Note: the PDK is modified. The flow below ran on IHP SG13G2 with a modified .lib file, in which the cells' delays, pin capacitances and power were randomly rescaled. The results are therefore not those of the original IHP SG13G2. The other PDK files (.lef, .gds, wire RC) are unchanged.

**src/rtl/usb_pkg.sv**
```systemverilog
// Shared USB token-path types: PID encoding, packet record, SYNC pattern,
// field lengths and the transmit sequencer state encoding.
package usb_pkg;

    typedef enum logic [3:0] {
        OUT   = 4'b0001,
        IN    = 4'b1001,
        SOF   = 4'b0101,
        SETUP = 4'b1101
    } pid_t;

    typedef struct packed {
        pid_t       pid;
        logic [6:0] addr;
        logic [3:0] endp;
    } pkt_t;

    localparam logic [7:0] SYNC_PATTERN = 8'b0000_0001;

    localparam int SYNC_LEN = 8;
    localparam int PID_LEN  = 8;
    localparam int ADDR_LEN = 7;
    localparam int ENDP_LEN = 4;

    typedef enum logic [2:0] {
        ST_IDLE,
        ST_SYNC,
        ST_PID,
        ST_ADDR,
        ST_ENDP,
        ST_CRC,
        ST_GAP
    } tx_state_t;

    // Index of the final bit of a serialized field; 0 for non-field states.
    function automatic logic [2:0] field_last(input tx_state_t st);
        logic [2:0] last;
        last = 3'd0;
        case (st)
            ST_SYNC: last = 3'(SYNC_LEN - 1);
            ST_PID:  last = 3'(PID_LEN - 1);
            ST_ADDR: last = 3'(ADDR_LEN - 1);
            ST_ENDP: last = 3'(ENDP_LEN - 1);
            default: last = 3'd0;
        endcase
        return last;
    endfunction

endpackage

```
**src/rtl/token_tx_seq.sv**
```systemverilog
// USB token transmit sequencer: pops a packet, serializes SYNC/PID/ADDR/ENDP
// toward crc5, then idles through the CRC slots and an inter-packet gap.
module token_tx_seq
    import usb_pkg::*;
#(
    parameter int CRC_BITS = 5,
    parameter int GAP      = 2
) (
    input  logic clk,
    input  logic rst_n,
    input  logic fifo_empty,
    input  pkt_t pkt_in,
    output logic fifo_re,
    input  logic pause,
    input  logic abort,
    output logic bit_out,
    output logic bit_valid,
    output logic crc_start,
    output logic crc_endr,
    output logic busy,
    output logic pkt_done
);

    localparam logic [2:0] CRC_LAST = 3'(CRC_BITS - 1);
    localparam logic [2:0] GAP_LAST = 3'((GAP > 0) ? (GAP - 1) : 0);

    tx_state_t  state_reg, state_next;
    logic [2:0] cnt_reg, cnt_next;
    pkt_t       pkt_reg, pkt_next;
    logic [3:0] pid_bits;
    logic [7:0] pid_byte;
    logic       at_last;

    assign pid_bits = pkt_reg.pid;
    assign pid_byte = {~pid_bits, pid_bits};

    always_ff @(posedge clk or negedge rst_n) begin
        if (!rst_n) begin
            state_reg <= ST_IDLE;
            cnt_reg   <= 3'd0;
            pkt_reg   <= '0;
        end else begin
            state_reg <= state_next;
            cnt_reg   <= cnt_next;
            pkt_reg   <= pkt_next;
        end
    end

    always_comb begin
        at_last = 1'b0;
        case (state_reg)
            ST_SYNC, ST_PID, ST_ADDR, ST_ENDP: at_last = (cnt_reg == field_last(state_reg));
            ST_CRC:  at_last = (cnt_reg == CRC_LAST);
            ST_GAP:  at_last = (cnt_reg == GAP_LAST);
            default: at_last = 1'b0;
        endcase
    end

    // Abort wins over pause; pause freezes state and counter entirely.
    always_comb begin
        state_next = state_reg;
        cnt_next   = cnt_reg;
        pkt_next   = pkt_reg;
        if (abort) begin
            state_next = ST_IDLE;
            cnt_next   = 3'd0;
        end else if (!pause) begin
            if (state_reg == ST_IDLE) begin
                if (!fifo_empty) begin
                    pkt_next   = pkt_in;
                    state_next = ST_SYNC;
                    cnt_next   = 3'd0;
                end
            end else if (at_last) begin
                cnt_next = 3'd0;
                case (state_reg)
                    ST_SYNC: state_next = ST_PID;
                    ST_PID:  state_next = ST_ADDR;
                    ST_ADDR: state_next = ST_ENDP;
                    ST_ENDP: state_next = ST_CRC;
                    ST_CRC:  state_next = (GAP > 0) ? ST_GAP : ST_IDLE;
                    default: state_next = ST_IDLE;
                endcase
            end else begin
                cnt_next = cnt_reg + 3'd1;
            end
        end
    end

    // Outputs follow the registered state, so a frozen state holds them too.
    always_comb begin
        fifo_re   = 1'b0;
        bit_out   = 1'b0;
        bit_valid = 1'b0;
        crc_start = 1'b0;
        crc_endr  = 1'b0;
        busy      = (state_reg != ST_IDLE);
        pkt_done  = 1'b0;
        case (state_reg)
            ST_IDLE: fifo_re = rst_n && !fifo_empty && !pause && !abort;
            ST_SYNC: begin
                bit_valid = 1'b1;
                bit_out   = SYNC_PATTERN[3'd7 - cnt_reg];
            end
            ST_PID: begin
                bit_valid = 1'b1;
                bit_out   = pid_byte[cnt_reg];
            end
            ST_ADDR: begin
                bit_valid = 1'b1;
                bit_out   = pkt_reg.addr[cnt_reg];
                crc_start = (cnt_reg == 3'd0);
            end
            ST_ENDP: begin
                bit_valid = 1'b1;
                bit_out   = pkt_reg.endp[cnt_reg[1:0]];
                crc_endr  = (cnt_reg == 3'(ENDP_LEN - 1));
            end
            ST_CRC:  pkt_done = at_last && !pause && !abort;
            default: ;
        endcase
    end

endmodule
```
**config.mk**
```make
export PLATFORM = ihp-sg13g2
export DESIGN_NAME = token_tx_seq
export DESIGN_NICKNAME = d
export VERILOG_FILES = /design/src/rtl/usb_pkg.sv /design/src/rtl/token_tx_seq.sv
export SDC_FILE = /design/constraint.sdc
export NUM_CORES = 1
export LEC_CHECK = 0
export BUFFER_PORTS_ARGS = -buffer_cell sg13g2_buf_2
export CAP_MARGIN = 10
export CORE_MARGIN = 17
export CORE_UTILIZATION = 56
export DETAILED_ROUTE_END_ITERATION = 6
export GPL_ROUTABILITY_DRIVEN = 1
export GPL_TIMING_DRIVEN = 0
export LIB_FILES = /design/modified/sg13g2_stdcell_typ_1p20V_25C.lib
export PLACE_DENSITY = 0.8
export SLEW_MARGIN = 20
export SYNTH_ARGS = -nofsm -noshare
export SYNTH_HDL_FRONTEND = slang
export SYNTH_SLANG_ARGS = --single-unit
```
**constraint.sdc**
```tcl
create_clock -name clk -period 2.3 [get_ports clk]
set_input_delay 0.345 -clock clk [delete_from_list [all_inputs] [get_ports clk]]
set_output_delay 0.345 -clock clk [all_outputs]
set_load 0.02 [all_outputs]
```
**ihp-sg13g2_excerpts/config.mk**
```make
# Some lines of ihp-sg13g2/config.mk
# A value set with ?= is a default, which the design's own settings replace.
export DONT_USE_CELLS += \
sg13g2_lgcp_1 \
sg13g2_sighold \
sg13g2_slgcp_1 \
sg13g2_dfrbp_2
export IO_PLACER_V ?= Metal2
export IO_PLACER_H ?= Metal3
export CORE_MARGIN ?= 17.5
export PLACE_DENSITY ?= 0.65
export MIN_ROUTING_LAYER    ?= Metal2
export MAX_ROUTING_LAYER    ?= Metal5
```
**ihp-sg13g2_excerpts/tech.lef**
```lef
# Some lines of ihp-sg13g2/lef/sg13g2_tech.lef
LAYER Metal1
  TYPE ROUTING ;
  DIRECTION HORIZONTAL ;
  PITCH 0.42 ;
  WIDTH 0.16 ;
END Metal1
LAYER Metal2
  TYPE ROUTING ;
  DIRECTION VERTICAL ;
  PITCH 0.48 ;
  WIDTH 0.20 ;
END Metal2
LAYER Metal3
  TYPE ROUTING ;
  DIRECTION HORIZONTAL ;
  PITCH 0.42 ;
  WIDTH 0.20 ;
END Metal3
LAYER Metal4
  TYPE ROUTING ;
  DIRECTION VERTICAL ;
  PITCH 0.48 ;
  WIDTH 0.20 ;
END Metal4
LAYER Metal5
  TYPE ROUTING ;
  DIRECTION HORIZONTAL ;
  PITCH 0.42 ;
  WIDTH 0.20 ;
END Metal5
# Some lines of ihp-sg13g2/lef/sg13g2_stdcell.lef
SITE CoreSite
  CLASS CORE ;
  SIZE 0.48 BY 3.78 ;
END CoreSite
```
**ihp-sg13g2_excerpts/setRC.tcl**
```tcl
# Some lines of ihp-sg13g2/setRC.tcl
# kohm/um and pF/um, for estimates until the routed wires are extracted.
set_layer_rc -layer Metal2 -resistance 2.53519E-03 -capacitance 1.69121E-04
set_layer_rc -layer Metal3 -resistance 1.54329E-03 -capacitance 1.82832E-04
set_layer_rc -layer Metal4 -resistance 6.31424E-04 -capacitance 1.66454E-04
set_layer_rc -layer Metal5 -resistance 6.84051E-04 -capacitance 8.57431E-05
set_wire_rc -signal -resistance 2.07259E-03 -capacitance 1.73072E-04
set_wire_rc -clock -resistance 2.48603E-03 -capacitance 1.44812E-04
```
**ihp-sg13g2_excerpts/modified/cells.lib**
```liberty
/* Modified .lib (not the original IHP SG13G2 values) */
/* An excerpt, not the whole library; the values are the modified ones that the flow read. It holds,
   for a selection of cell families, the type with the most instances after synthesis of the first
   run. It also covers part of the worst setup path after layout of the first run. Delay tables are
   given for some arcs of that path, cut to the rows and columns near its slews and loads. Where
   several tables fit an arc's edges, the slowest sets its delay; tables that set no delay on this
   path are left out. The other tables are samples, cut to their first index points. Other cells,
   attributes and tables are omitted. */
/* /design/modified/sg13g2_stdcell_typ_1p20V_25C.lib (modified) */
library (sg13g2_stdcell_typ_1p20V_25C) {
  delay_model : table_lookup;
  capacitive_load_unit (1,pf);
  leakage_power_unit : "1pW";
  time_unit : "1ns";
  voltage_unit : "1V";
  nom_voltage : 1.2;
  power_lut_template (POWER_7x7ds1) {
    variable_1 : input_transition_time;
    variable_2 : total_output_net_capacitance;
  }
  lu_table_template (TIMING_DELAY_7x7ds1) {
    variable_1 : input_net_transition;
    variable_2 : total_output_net_capacitance;
  }
  power_lut_template (passive_POWER_7x1ds1) {
    variable_1 : input_transition_time;
  }
  cell (sg13g2_a21oi_1) {
    area : 9.072;
    cell_leakage_power : 252.994;
    pin (Y) {
      direction : "output";
      function : "!((A1*A2)+B1)";
      max_capacitance : 0.3;
      timing () {
        related_pin : "A1";
        timing_sense : negative_unate;
        timing_type : combinational;
        cell_rise (TIMING_DELAY_7x7ds1) {
          index_1 ("0.0186, 0.0966");
          index_2 ("0.001, 0.0234, 0.039");
          values ( \
            "0.0755254, 0.287712, 0.432665", \
            "0.116963, 0.339971, 0.485607" \
          );
        }
      }
    }
    pin (A1) {
      direction : "input";
      capacitance : 0.00286322;
    }
    pin (A2) {
      direction : "input";
      capacitance : 0.00289702;
    }
    pin (B1) {
      direction : "input";
      capacitance : 0.00273438;
    }
  }
  cell (sg13g2_and2_1) {
    area : 9.072;
    cell_leakage_power : 312.375;
    pin (X) {
      direction : "output";
      function : "(A*B)";
      max_capacitance : 0.3;
      timing () {
        related_pin : "A";
        timing_sense : positive_unate;
        timing_type : combinational;
        cell_rise (TIMING_DELAY_7x7ds1) {
          index_1 ("0.0186, 0.0966");
          index_2 ("0.001, 0.0234");
          values ( \
            "0.0841978, 0.171554", \
            "0.125079, 0.213671" \
          );
        }
      }
    }
    pin (A) {
      direction : "input";
      capacitance : 0.00312735;
    }
    pin (B) {
      direction : "input";
      capacitance : 0.00311943;
    }
  }
  cell (sg13g2_buf_2) {
    area : 9.072;
    cell_leakage_power : 272.317;
    pin (X) {
      direction : "output";
      function : "A";
      max_capacitance : 0.6;
    }
    pin (A) {
      direction : "input";
      capacitance : 0.00285499;
    }
  }
  cell (sg13g2_buf_8) {
    area : 23.5872;
    pin (X) {
      direction : "output";
      function : "A";
      max_capacitance : 2.4;
      timing () {
        related_pin : "A";
        timing_sense : positive_unate;
        timing_type : combinational;
        cell_rise (TIMING_DELAY_7x7ds1) {
          index_1 ("0.0186, 0.0966, 0.174");
          index_2 ("0.001, 0.1872, 0.312");
          values ( \
            "0.0776599, 0.178908, 0.239883", \
            "0.130213, 0.233096, 0.293864", \
            "0.164404, 0.270016, 0.330653" \
          );
        }
      }
    }
    pin (A) {
      direction : "input";
      capacitance : 0.0093367;
    }
  }
  cell (sg13g2_dfrbpq_1) {
    area : 48.9888;
    cell_leakage_power : 1066.98;
    pin (Q) {
      direction : "output";
      function : "IQ";
      max_capacitance : 0.3;
    }
    pin (CLK) {
      direction : "input";
      capacitance : 0.0025758;
      internal_power () {
        rise_power (passive_POWER_7x1ds1) {
          index_1 ("0.0186, 0.0966");
          values ( \
            "0.0107154, 0.0103407" \
          );
        }
      }
    }
    pin (D) {
      direction : "input";
      capacitance : 0.00132025;
    }
    pin (RESET_B) {
      direction : "input";
      capacitance : 0.00473059;
    }
    ff (IQ,IQN) {
      clear : "RESET_B'";
      clocked_on : "CLK";
      next_state : "D";
    }
  }
  cell (sg13g2_dfrbpq_2) {
    area : 50.8032;
    pin (Q) {
      direction : "output";
      function : "IQ";
      max_capacitance : 0.6;
      timing () {
        related_pin : "CLK";
        timing_sense : non_unate;
        timing_type : rising_edge;
        cell_rise (TIMING_DELAY_7x7ds1) {
          index_1 ("0.0186, 0.0966");
          index_2 ("0.001, 0.0468");
          values ( \
            "0.303137, 0.433033", \
            "0.371101, 0.500981" \
          );
        }
      }
    }
    pin (CLK) {
      direction : "input";
      capacitance : 0.00258453;
    }
    pin (D) {
      direction : "input";
      capacitance : 0.00132365;
    }
    pin (RESET_B) {
      direction : "input";
      capacitance : 0.00477157;
    }
    ff (IQ,IQN) {
      clear : "RESET_B'";
      clocked_on : "CLK";
      next_state : "D";
    }
  }
  cell (sg13g2_inv_1) {
    area : 5.4432;
    cell_leakage_power : 127.896;
    pin (Y) {
      direction : "output";
      function : "!(A)";
      max_capacitance : 0.3;
      timing () {
        related_pin : "A";
        timing_sense : negative_unate;
        timing_type : combinational;
        cell_rise (TIMING_DELAY_7x7ds1) {
          index_1 ("0.0186, 0.0966, 0.174");
          index_2 ("0.001, 0.0234");
          values ( \
            "0.0248833, 0.102725", \
            "0.0481984, 0.154129", \
            "0.0598458, 0.194846" \
          );
        }
      }
    }
    pin (A) {
      direction : "input";
      capacitance : 0.00349829;
    }
  }
  cell (sg13g2_mux2_1) {
    area : 18.144;
    cell_leakage_power : 307.924;
    pin (X) {
      direction : "output";
      function : "(!S*A0)+(S*A1)";
      max_capacitance : 0.3;
      internal_power () {
        related_pin : "S";
        rise_power (POWER_7x7ds1) {
          index_1 ("0.0186, 0.0966");
          index_2 ("0.001, 0.0234, 0.039");
          values ( \
            "0.00934907, 0.00974109, 0.00976942", \
            "0.00925499, 0.00962713, 0.00968728" \
          );
        }
      }
    }
    pin (A0) {
      direction : "input";
      capacitance : 0.00367033;
    }
    pin (A1) {
      direction : "input";
      capacitance : 0.00380769;
    }
    pin (S) {
      direction : "input";
      capacitance : 0.00666641;
    }
  }
  cell (sg13g2_mux4_1) {
    area : 38.1024;
    pin (X) {
      direction : "output";
      function : "(A0*(!S0*!S1))+(A1*(S0*!S1))+(A2*(!S0*S1))+(A3*(S0*S1))";
      max_capacitance : 0.3;
      timing () {
        related_pin : "S0";
        timing_sense : negative_unate;
        timing_type : combinational;
        when : "(A2 * !A3 * S1)";
        cell_fall (TIMING_DELAY_7x7ds1) {
          index_1 ("0.0186, 0.0966");
          index_2 ("0.001, 0.0234");
          values ( \
            "0.22406, 0.317146", \
            "0.269592, 0.362516" \
          );
        }
      }
    }
    pin (A0) {
      direction : "input";
      capacitance : 0.00367277;
    }
    pin (A1) {
      direction : "input";
      capacitance : 0.00364286;
    }
    pin (A2) {
      direction : "input";
      capacitance : 0.00367099;
    }
    pin (A3) {
      direction : "input";
      capacitance : 0.00375251;
    }
    pin (S0) {
      direction : "input";
      capacitance : 0.0108884;
    }
    pin (S1) {
      direction : "input";
      capacitance : 0.00662383;
    }
  }
  cell (sg13g2_nand2b_1) {
    area : 9.072;
    cell_leakage_power : 194.213;
    pin (Y) {
      direction : "output";
      function : "!(!A_N*B)";
      max_capacitance : 0.3;
      timing () {
        related_pin : "A_N";
        timing_sense : positive_unate;
        timing_type : combinational;
        cell_rise (TIMING_DELAY_7x7ds1) {
          index_1 ("0.0186, 0.0966");
          index_2 ("0.001, 0.0234, 0.039");
          values ( \
            "0.0948036, 0.213965, 0.293173", \
            "0.155503, 0.275703, 0.355251" \
          );
        }
      }
      internal_power () {
        related_pin : "B";
        rise_power (POWER_7x7ds1) {
          index_1 ("0.0186, 0.0966, 0.174");
          index_2 ("0.001, 0.0234, 0.039");
          values ( \
            "0.00122225, 0.00131385, 0.00129818", \
            "0.0011357, 0.00123494, 0.00124939", \
            "0.0012137, 0.00119884, 0.00122074" \
          );
        }
      }
    }
    pin (A_N) {
      direction : "input";
      capacitance : 0.00260093;
    }
    pin (B) {
      direction : "input";
      capacitance : 0.00350943;
    }
  }
  cell (sg13g2_nor3_1) {
    area : 9.072;
    cell_leakage_power : 225.349;
    pin (Y) {
      direction : "output";
      function : "!(A+B+C)";
      max_capacitance : 0.3;
    }
    pin (A) {
      direction : "input";
      capacitance : 0.00264966;
    }
    pin (B) {
      direction : "input";
      capacitance : 0.00265959;
    }
    pin (C) {
      direction : "input";
      capacitance : 0.00255091;
    }
  }
  cell (sg13g2_nor3_2) {
    area : 16.3296;
    pin (Y) {
      direction : "output";
      function : "!(A+B+C)";
      max_capacitance : 0.6;
      timing () {
        related_pin : "C";
        timing_sense : negative_unate;
        timing_type : combinational;
        cell_rise (TIMING_DELAY_7x7ds1) {
          index_1 ("0.0186, 0.0966, 0.174, 0.3294");
          index_2 ("0.001, 0.0468, 0.078");
          values ( \
            "0.0620392, 0.339725, 0.523617", \
            "0.0931667, 0.379004, 0.563857", \
            "0.11228, 0.42002, 0.604797", \
            "0.13854, 0.499563, 0.689946" \
          );
        }
      }
    }
    pin (A) {
      direction : "input";
      capacitance : 0.00506853;
    }
    pin (B) {
      direction : "input";
      capacitance : 0.00506158;
    }
    pin (C) {
      direction : "input";
      capacitance : 0.00490323;
    }
  }
  cell (sg13g2_o21ai_1) {
    area : 9.072;
    cell_leakage_power : 253.28;
    pin (Y) {
      direction : "output";
      function : "!((A1+A2)*B1)";
      max_capacitance : 0.3;
      timing () {
        related_pin : "A1";
        timing_sense : negative_unate;
        timing_type : combinational;
        cell_rise (TIMING_DELAY_7x7ds1) {
          index_1 ("0.0186, 0.0966");
          index_2 ("0.001, 0.0234");
          values ( \
            "0.0855571, 0.286243", \
            "0.122046, 0.327721" \
          );
        }
      }
    }
    pin (A1) {
      direction : "input";
      capacitance : 0.00306811;
    }
    pin (A2) {
      direction : "input";
      capacitance : 0.00303995;
    }
    pin (B1) {
      direction : "input";
      capacitance : 0.00292076;
    }
  }
  cell (sg13g2_or2_1) {
    area : 9.072;
    cell_leakage_power : 176.938;
    pin (X) {
      direction : "output";
      function : "(A+B)";
      max_capacitance : 0.3;
    }
    pin (A) {
      direction : "input";
      capacitance : 0.00214781;
    }
    pin (B) {
      direction : "input";
      capacitance : 0.00199849;
    }
  }
  cell (sg13g2_or3_1) {
    area : 12.7008;
    pin (X) {
      direction : "output";
      function : "(A+B+C)";
      max_capacitance : 0.3;
      timing () {
        related_pin : "C";
        timing_sense : positive_unate;
        timing_type : combinational;
        cell_rise (TIMING_DELAY_7x7ds1) {
          index_1 ("0.0966, 0.174");
          index_2 ("0.001, 0.0234");
          values ( \
            "0.100059, 0.172441", \
            "0.124654, 0.198315" \
          );
        }
      }
    }
    pin (A) {
      direction : "input";
      capacitance : 0.00225698;
    }
    pin (B) {
      direction : "input";
      capacitance : 0.00219904;
    }
    pin (C) {
      direction : "input";
      capacitance : 0.00209068;
    }
  }
  cell (sg13g2_xnor2_1) {
    area : 14.5152;
    cell_leakage_power : 288.255;
    pin (Y) {
      direction : "output";
      function : "!(A^B)";
      max_capacitance : 0.3;
      timing () {
        related_pin : "B";
        timing_sense : positive_unate;
        timing_type : combinational;
        when : "A";
        cell_fall (TIMING_DELAY_7x7ds1) {
          index_1 ("0.0186, 0.0966, 0.174");
          index_2 ("0.001, 0.0234, 0.039");
          values ( \
            "0.102874, 0.233362, 0.324341", \
            "0.14866, 0.282598, 0.373892", \
            "0.17839, 0.313982, 0.405245" \
          );
        }
      }
    }
    pin (A) {
      direction : "input";
      capacitance : 0.00545314;
    }
    pin (B) {
      direction : "input";
      capacitance : 0.00493566;
    }
  }
}
```
The following results are with the modified .lib, not the original.
# --- Use of the excerpt's cells after synthesis of the first run ---
synth_cells_by_type:
  columns: ["cell", "n", "total_area_um2"]
  rows:
  - ["dfrbpq_1", 21, 1028.8]
  - ["mux2_1", 16, 290.3]
  - ["nand2b_1", 9, 81.6]
  - ["nor3_1", 9, 81.6]
  - ["a21oi_1", 8, 72.6]
  - ["inv_1", 8, 43.5]
  - ["buf_2", 5, 45.4]
  - ["o21ai_1", 4, 36.3]
  - ["mux4_1", 3, 114.3]
  - ["xnor2_1", 2, 29.0]
  - ["and2_1", 2, 18.1]
  - ["or2_1", 2, 18.1]
  - ["buf_8", 1, 23.6]
  - ["or3_1", 1, 12.7]
  - ["types not in the excerpt (14)", 45, 506.1]
  - ["total", 136, 2402.2]

# --- Cell delays on the worst setup path of the routed design of the first run ---
# Loads are pin plus wire capacitance. Wire resistance can move a delay away from a plain table lookup.
layout_path_start:
  path_kind: "register to output"
  launch_clk_at_ns: 0.2811
layout_arcs:
  columns: ["cell", "arc", "edges", "input_wire_delay_ns", "input_slew_ns", "fanout", "load_pF", "cell_delay_ns", "t_out_ns"]
  rows:
  - ["dfrbpq_2", "CLK -> Q", "rise -> rise", 0.0000, 0.0888, 1, 0.0097, 0.3891, 0.6702]
  - ["buf_8", "A -> X", "rise -> rise", 0.0000, 0.0621, 7, 0.0645, 0.1413, 0.8115]
  - ["buf_8", "A -> X", "rise -> rise", 0.0007, 0.0626, 3, 0.0195, 0.1174, 0.9297]
  - ["buf_8", "A -> X", "rise -> rise", 0.0002, 0.0346, 7, 0.0528, 0.1165, 1.0463]
  - ["mux4_1", "S0 -> X", "rise -> fall", 0.0008, 0.0537, 1, 0.0058, 0.2645, 1.3116]
  - ["xnor2_1", "B -> Y", "fall -> fall", 0.0000, 0.0525, 1, 0.0080, 0.1638, 1.4755]
  - ["nor3_2", "C -> Y", "fall -> rise", 0.0001, 0.0979, 1, 0.0062, 0.1257, 1.6013]
  - ["or3_1", "C -> X", "rise -> rise", 0.0001, 0.1271, 1, 0.0045, 0.1211, 1.7225]
  - ["buf_2", "A -> X", "rise -> rise", 0.0000, 0.0347, 1, 0.0219, 0.1331, 1.8556]
layout_capture:
  arrival_ns: 1.8559
  required_time_ns: 1.9550
  slack_ns: 0.0991

The following results are with the modified .lib, not the original.
==> results.toml, run 1 <==
[placed_design]
place_inst = 173
hpwlAfterDp_mm = 3.63
port_buffers = 26
place_congestion = 0.490

[yosys]
avgSynthCellArea_um2 = 17.7
syn_nets = 156
synth-seq-area-share_pct = 42.8
yosysTopAreaCellShare_pct = 42.8
syn_inst = 136
netlist_top_cells_area = "dfrbpq_1 (43%), mux2_1 (12%), mux4_1 (4.8%)"
synth_top_flop_cell = "dfrbpq_1"
syn_area_um2 = 2400
yosys.area.top_type = "dfrbpq_1"
synth.distinct_cells = 28
ys_ff_latch = 21
synth_warnings = 1

[routing]
detail_route.vias_per_cell = 6.45
vias = 1270
drtAntennaViolNets = 0
drt_wl_total_mm = 5.14
avgRoutedWirePerCell_um = 26.1
drtIter0Drc = 166
drtPass1Iterations = 4
drc_errors = 0

[floorplan]
io_pins = 27
core_area_um2 = 3920
tap_cells = 0
initial_core_util_pct = 61.3
die_area_um2 = 9900
num_rows = 16
die_w_um = 99.5
die-height_um = 99.5

[layout]
nets = 216
ff_latch_area_um2 = 1040
largest_reg_flops = 11
diodes = 0
mostFrequentLayoutCells = "buf_2 (38), buf_1 (20), mux2_1 (16)"
final_common_cell = "buf_2"
final_layout_size_suffix_gt1_share_pct = 33.5
fin_cells = 197
area_growth_pct = 28.2
num-fill-cells = 165
multi_input_area_um2 = 1180

[clock_tree]
path_clk_slew_ps = 90
cts_buffers = 5
clock_latency_ps = 290
h-tree-depth = 2
cts_buffer_depth = 2
root_buffer = "buf_2"
cts_tree = "done"
cts.sinks = 21

[worst_setup_path]
worstSetupPathType = "register to primary output"
cp.required_ps = 1960
worstSetupEndpointType = "primary output"
critical_path_arrival_ps = 1860
crit_fanout = 7
cp-start-kind = "register"

[timing]
fin_skew_ps = 14.9
max_freq_ghz = 0.454
drv_fanout = 0
rsz0062_at_grt = "true"
slew_headroom_pct = 87.9
tightest_slew_ps = 302
hold_ws_ps = 256
setup_viol = 0
post-route-min-period_ps = 2200
final_hold_viol_count = 0
timing.final.crit_share_pct = 95.7
final_max_slew_viol_count = 0

[power]
leakage_nw = 143
p_sw_share_pct = 24.0
power_density_nw_per_um2 = 374
clock_power_share_pct = 11.6
finalPower_mw = 1.15
p_seq_share_pct = 61.9
p_sw_mw = 0.277
p_int_mw = 0.875
p_comb_share_pct = 26.5
irDropWorstVdd_uv = 3550

[global_routing]
grt-ovfl-total = 0
grt_pass1_vias = 1229
antenna_found_initial = 0
grt_max_degree = 9
grt_pass1_wl_mm = 7.79
globalRouteTotalUtil_pct = 7.32

[outcome]
outcome = "finished, final reports clean"

[hold_path]
hold_path_class = "input pin to register"

[run]
drv_cap = 0
routing by layer:
metal / GRT usage (%) / vias to the layer above / routed length (um)
Metal3: 9.66 / 60 / 1960
Metal1: - / 627 / -
Metal2: 20.4 / 583 / 2870
Metal5: 0 / - / 0
Metal4: 0.701 / 0 / 309
logic make-up (layout without fill, tap and decap cells):
logic type	Yosys count	count (layout)	share of synthesized area, %
AO/OA/AOI/OAI	17	17	7.10
flip-flops	21	21	42.8
XOR/XNOR	2	2	1.21
buffers and inverters	18	79	9.37
AND/OR/NAND/NOR	59	59	22.7
multiplexers	19	19	16.8
area by class of cell:
class / count / share of cell area, %
multi-input cells: 97 / 38.4
plain buffers: 10 / 7.13
repair buffers: 53 / 16.9
clock buffers: 8 / 2.36
flip-flops and latches: 21 / 33.7
inverters: 8 / 1.47
power groups by stage:
stage          logic (mW)  registers (mW)  clock network (mW)
3_5_place_dp        0.262           0.733                   0
4_1_cts             0.283           0.716               0.137
3_3_place_gp        0.252           0.727                   0
5_1_grt             0.330           0.723               0.149
6_report            0.305           0.713               0.134
2_1_floorplan       0.202           0.710                   0
Yosys cell counts, types with 4 or more instances:
cell type,instances
a21oi_1,8
buf_2,5
dfrbpq_1,21
inv_1,8
mux2_1,16
nand2_1,8
nand2b_1,9
nand3_1,4
nand4_1,5
nor2_1,9
nor3_1,9
nor4_1,5
o21ai_1,4
repair_timing:
| item | CTS | global route |
|---|---|---|
| setup endpoints to repair | 10 | 8 |
| pin swaps | 3 | 5 |
| hold buffers | 0 | 0 |
| setup buffers | 3 | 13 |
| gates resized for setup | 17 | 15 |
path summary, 6_finish.rpt:
path                                          startpoint                       end  slack [ps]  cells after the start
worst max-delay path              cnt_reg[0]$_DFFE_PN0P_                   bit_out         100                      8
min in group asynchronous                          rst_n  state_reg[2]$_DFFE_PN0P_         630                      2
worst max register to register  state_reg[1]$_DFFE_PN0P_    cnt_reg[1]$_DFFE_PN0P_         200                      9
worst min register to register   pid_bits[0]$_DFFE_PN0P_   pid_bits[0]$_DFFE_PN0P_         550                      1
worst min-delay path                               abort    cnt_reg[2]$_DFFE_PN0P_         260                      2
max in group asynchronous                          rst_n    pkt_reg[4]$_DFFE_PN0P_        1210                      3
through the flow:
| step | area [um2] | setup slack, ps | TNS [ps] | util (%) |
|---|---|---|---|---|
| 2_1_floorplan | 2400 | 351 | 0 | - |
| 3_3_place_gp | 2640 | 224 | 0 | 67.3 |
| 3_5_place_dp | 2720 | -221 | -777 | 69.4 |
| 4_1_cts | 2880 | 19.1 | 0 | 73.4 |
| 5_1_grt | 3080 | -41.1 | -81.9 | 78.6 |
| 6_report | 3080 | 99.1 | 0 | 78.6 |
worst max-delay path, stage by stage, from the launching register on:
cell	delay, ps
dfrbpq_2	390
buf_8	140
buf_8	120
buf_8	120
mux4_1	260
xnor2_1	160
nor3_2	130
or3_1	120
buf_2	130
(Power assumes the default switching activity.)
==> inputs of run 2 (changes only) <==
- CORE_UTILIZATION: 56 -> 55
- HOLD_SLACK_MARGIN: unset -> 0.03
- PLACE_DENSITY: 0.8 -> 0.79
The following results are with the modified .lib, not the original.
==> run 2 against run 1 <==
  * Sequential power about the same
  * Combinational power down 3%
  * Final cell count is 3.0% lower
  * Via count is 6.9% lower
  * Core utilization is 3.7 points lower
  * Worst setup slack improved by 25 ps
==> results.toml, run 2 (synthesized netlist as in run 1, its figures left out) <==
[timing]
drv_fanout = 0
hold_ws_ps = 230
final_max_slew_viol_count = 0
slew_headroom_pct = 86.7
fin_skew_ps = 15.9
max_freq_ghz = 0.460
tightest_slew_ps = 334
setup_viol = 0
post-route-min-period_ps = 2180
rsz0062_at_grt = "true"
timing.final.crit_share_pct = 94.6
final_hold_viol_count = 0

[floorplan]
die_area_um2 = 10000
core_area_um2 = 3980
die_w_um = 100
io_pins = 27
tap_cells = 0
initial_core_util_pct = 60.4
die-height_um = 100
num_rows = 16

[layout]
area_growth_pct = 24.1
nets = 210
diodes = 0
final_common_cell = "buf_2"
utilization_pct = 75.0
largest_reg_flops = 11
final_layout_size_suffix_gt1_share_pct = 31.9
final_cell_area_um2 = 2980
mostFrequentLayoutCells = "buf_2 (39), buf_1 (17), mux2_1 (16)"

[power]
irDropWorstVdd_uv = 3320
clock_power_share_pct = 11.2
leakage_nw = 154
finalPower_mw = 1.14
p_comb_share_pct = 26.0
p_seq_share_pct = 62.7
power_density_nw_per_um2 = 382
p_int_mw = 0.876
p_sw_mw = 0.264
p_sw_share_pct = 23.1

[clock_tree]
path_clk_slew_ps = 100
h-tree-depth = 2
cts.sinks = 21
clock_latency_ps = 290
cts_buffer_depth = 2
cts_buffers = 5
cts_tree = "done"
root_buffer = "buf_2"

[routing]
avgRoutedWirePerCell_um = 24.7
detail_route.vias_per_cell = 6.19
vias = 1183
drtAntennaViolNets = 0
drtPass1Iterations = 4
drc_errors = 0
wl_metal4_um = 245
routed-wl-metal3_mm = 1.94
drt_wl_total_mm = 4.72
drtIter0Drc = 138
wl_metal2_mm = 2.54

[worst_setup_path]
critPathMaxStageDelay_ps = 380
critical_path_arrival_ps = 1830
worstSetupEndpointType = "primary output"
cp_cell_sequence = "buf_8 -> buf_8 -> buf_8 -> mux4_1 -> xnor2_1 -> nor3_1 -> or3_1 -> buf_8"
critPathBufInv = 4
worstSetupPathType = "register to primary output"
crit_family = "buffers and inverters"
cp_slowest_cell = "dfrbpq_2"
crit_fanout = 8
cp-start-kind = "register"
cp_common_cell = "buf_8"
cp.required_ps = 1960

[global_routing]
grt-ovfl-total = 0
grt_pass1_wl_mm = 7.59
grt_max_degree = 9
antenna_found_initial = 0
grt_pass1_vias = 1209
globalRouteTotalUtil_pct = 7.18

[placed_design]
port_buffers = 26
hpwlAfterDp_mm = 3.58
place_congestion = 0.487
placed_cell_area_um2 = 2710

[outcome]
outcome = "finished, final reports clean"

[run]
drv_cap = 0

[hold_path]
hold_path_class = "input pin to register"
run 2: cell types whose count changed in the layout (fill, tap and decap cells not counted), sizes merged:
cell / previous run / this run
buf: 71 / 65
run 2: metrics by stage:
step | std cells | TNS (ps) | setup slack (ps)
2_1_floorplan | 136 | 0 | 351
3_3_place_gp | 162 | 0 | 241
3_5_place_dp | 172 | -132 | -63.5
4_1_cts | 183 | 0 | 3.67
5_1_grt | 191 | -29.7 | -29.7
6_report | 191 | 0 | 124
run 2: path summary, 6_finish.rpt:
kind	slack, ps	startpoint	endpoint	depth (start not counted)
setup / recovery	120	cnt_reg[0]$_DFFE_PN0P_	bit_out	8
hold / removal	230	abort	state_reg[1]$_DFFE_PN0P_	2
setup reg to reg	200	state_reg[1]$_DFFE_PN0P_	cnt_reg[2]$_DFFE_PN0P_	8
hold reg to reg	550	pkt_reg[10]$_DFFE_PN0P_	pkt_reg[10]$_DFFE_PN0P_	1
max in group asynchronous	770	rst_n	pkt_reg[7]$_DFFE_PN0P_	4
min in group asynchronous	330	rst_n	state_reg[2]$_DFFE_PN0P_	1
run 2: final cells by class:
cell class                 count  area (um2)
multi-input combinational     97        1170
sequential                    21        1040
fill                         178         996
timing repair buffer          49         501
buffer                         8         151
clock buffer                   8        72.6
inverter                       8        45.4
run 2: timing repair:
action / in CTS / in global routing
hold buffers: 0 / 0
hold endpoints to repair: 0 / 0
pin swaps: 1 / 8
setup buffers: 3 / 10
cloned: 0 / 0
setup endpoints to repair: 8 / 6
resized for setup: 16 / 14
run 2: power groups by stage:
stage	clock network [mW]	registers [mW]	logic [mW]
CTS	0.132	0.717	0.282
global route	0.144	0.725	0.326
global placement	0	0.728	0.251
floorplan	0	0.710	0.202
finish	0.128	0.715	0.296
detailed placement	0	0.734	0.261
run 2: per-layer routing:
layer / GRT usage, % / vias up / part of all wire [%]
Metal2: 19.2 / 522 / 54
Metal5: 0 / - / 0
Metal1: - / 610 / -
Metal4: 0.0996 / 0 / 5.2
Metal3: 10.5 / 51 / 41
==> inputs of run 3 (changes only) <==
- CORE_UTILIZATION: 55 -> 50
- PLACE_DENSITY: 0.79 -> 0.85
- SLEW_MARGIN: 20 -> 40
- clock period: 2.3 -> 2 ns (I/O delays scaled with it)
The following results are with the modified .lib, not the original.
==> run 3 against run 2 <==
  * The flow now finishes with violations (setup timing)
  * First-iteration DRC count up 25%
  * Final area rose by 9.3%
  * Register-to-register slack got worse by 250 ps
  * Final cell count up 7.9%
  * Global-route usage rose by 0.94 points
  * Critical endpoint unchanged
==> results.toml, run 3 (synthesized netlist as in run 1, its figures left out) <==
[timing]
drv_fanout = 0
final_hold_viol_count = 0
final_max_slew_viol_count = 0
setup_viol = 5
tightest_slew_ps = 346
slew_headroom_pct = 86.2
post-route-min-period_ps = 2170
rsz0062_at_grt = "true"
finalSetupTns_ps = -453
timing.final.crit_share_pct = 109
fin_skew_ps = 16.8
max_freq_ghz = 0.460
setup_slack_ps = -174
hold_ws_ps = 244

[power]
irDropWorstVdd_uv = 3330
power_density_nw_per_um2 = 416
leakage_nw = 187

[outcome]
outcome = "finished with violations"
violations = "setup timing"

[floorplan]
initial_core_util_pct = 54.5
io_pins = 27
die_area_um2 = 10700
num_rows = 17
core_area_um2 = 4410
die_w_um = 103
die-height_um = 103
tap_cells = 0

[routing]
drc_errors = 0
detail_route.vias_per_cell = 6.52
drtIter0Drc = 173
drtPass1Iterations = 4
drt_wl_total_mm = 6.08
drtAntennaViolNets = 0
avgRoutedWirePerCell_um = 29.5
vias = 1343

[layout]
mostFrequentLayoutCells = "buf_2 (42), buf_1 (26), mux2_1 (16)"
final_layout_size_suffix_gt1_share_pct = 37.4
nets = 225
area_growth_pct = 35.6
final_common_cell = "buf_2"
final_cell_area_um2 = 3260
diodes = 0
num-fill-cells = 183
largest_reg_flops = 11
utilization_pct = 73.8

[clock_tree]
cts_buffer_depth = 2
postCtsHoldBufs = 0
root_buffer = "buf_2"
cts_tree = "done"
path_clk_slew_ps = 100
h-tree-depth = 2
clock_latency_ps = 300
cts.sinks = 21
cts_buffers = 5

[worst_setup_path]
cp-start-kind = "register"
r2r_start = "state_reg[1]$_DFFE_PN0P_"
worstSetupPathType = "register to primary output"
crit_fanout = 8
cp.required_ps = 1700
critical_path_arrival_ps = 1870
worstSetupStartpoint = "cnt_reg[1]$_DFFE_PN0P_"
worstSetupEndpointType = "primary output"

[global_routing]
grt_max_degree = 9
antenna_found_initial = 0
grt_pass1_wl_mm = 9.37
grt-ovfl-total = 0
grt_pass1_vias = 1374
globalRouteTotalUtil_pct = 8.12

[placed_design]
port_buffers = 26
place_ws_ps = -380
place_congestion = 0.479
hpwlAfterDp_mm = 4.03
placed_cell_area_um2 = 2710

[hold_path]
holdCritStartpoint = "pkt_in[4]"
hold_path_class = "input pin to register"

[run]
drv_cap = 0
[run 3: cell count changes in the layout (fill, tap and decap cells not counted), sizes merged]
cell | previous run | this run
buf | 65 | 80
[run 3: where the power goes]
group	total (mW)	internal (mW)	switching [mW]
clock	0.157	0.0614	0.0959
sequential	0.828	0.755	0.0727
combinational	0.369	0.190	0.179
[run 3: area by class of cell]
| cell class | instances | area (um2) | area share (%) |
|---|---|---|---|
| buffer | 7 | 187 | 5.74 |
| clock buffer | 8 | 72.6 | 2.23 |
| inverter | 8 | 52.6 | 1.62 |
| multi-input combinational | 97 | 1220 | 37.5 |
| sequential | 21 | 1040 | 31.9 |
| timing repair buffer | 65 | 684 | 21.0 |
[run 3: path summary, 6_finish.rpt]
| check | end | slack, ps | cells after the start |
|---|---|---|---|
| setup / recovery | bit_out | -170 | 8 |
| hold / removal | pkt_reg[4]$_DFFE_PN0P_ | 240 | 2 |
| setup reg to reg | state_reg[0]$_DFFE_PN0P_ | -50 | 7 |
| hold reg to reg | pkt_reg[9]$_DFFE_PN0P_ | 560 | 1 |
| max in group asynchronous | pkt_reg[3]$_DFFE_PN0P_ | 950 | 3 |
| min in group asynchronous | state_reg[2]$_DFFE_PN0P_ | 290 | 1 |
[run 3: layer usage]
metal   wire length, um  track usage (%)  vias up
Metal3             2200             10.5      106
Metal4              744             1.09        0
Metal1                -                -      641
Metal5                0                0        -
Metal2             3140             22.7      596
[run 3: repair_timing]
| action | 4_1_cts | 5_1_grt |
|---|---|---|
| setup endpoints to repair | 19 | 19 |
| setup buffers | 13 | 18 |
| gates resized for setup | 37 | 23 |
| pin swaps | 12 | 17 |
[run 3: worst max-delay path: stages, from the launching register on]
cell      delay, ps
dfrbpq_2        440
buf_16          140
buf_16          100
buf_1           110
mux4_1          180
xnor2_1         170
nor3_2          140
or3_1           160
buf_8           120
[run 3: metrics by stage]
stage          power [mW]  cells
2_1_floorplan        1.05    136
3_3_place_gp         1.13    162
3_5_place_dp         1.16    172
4_1_cts              1.35    193
5_1_grt              1.42    206
6_report             1.35    206
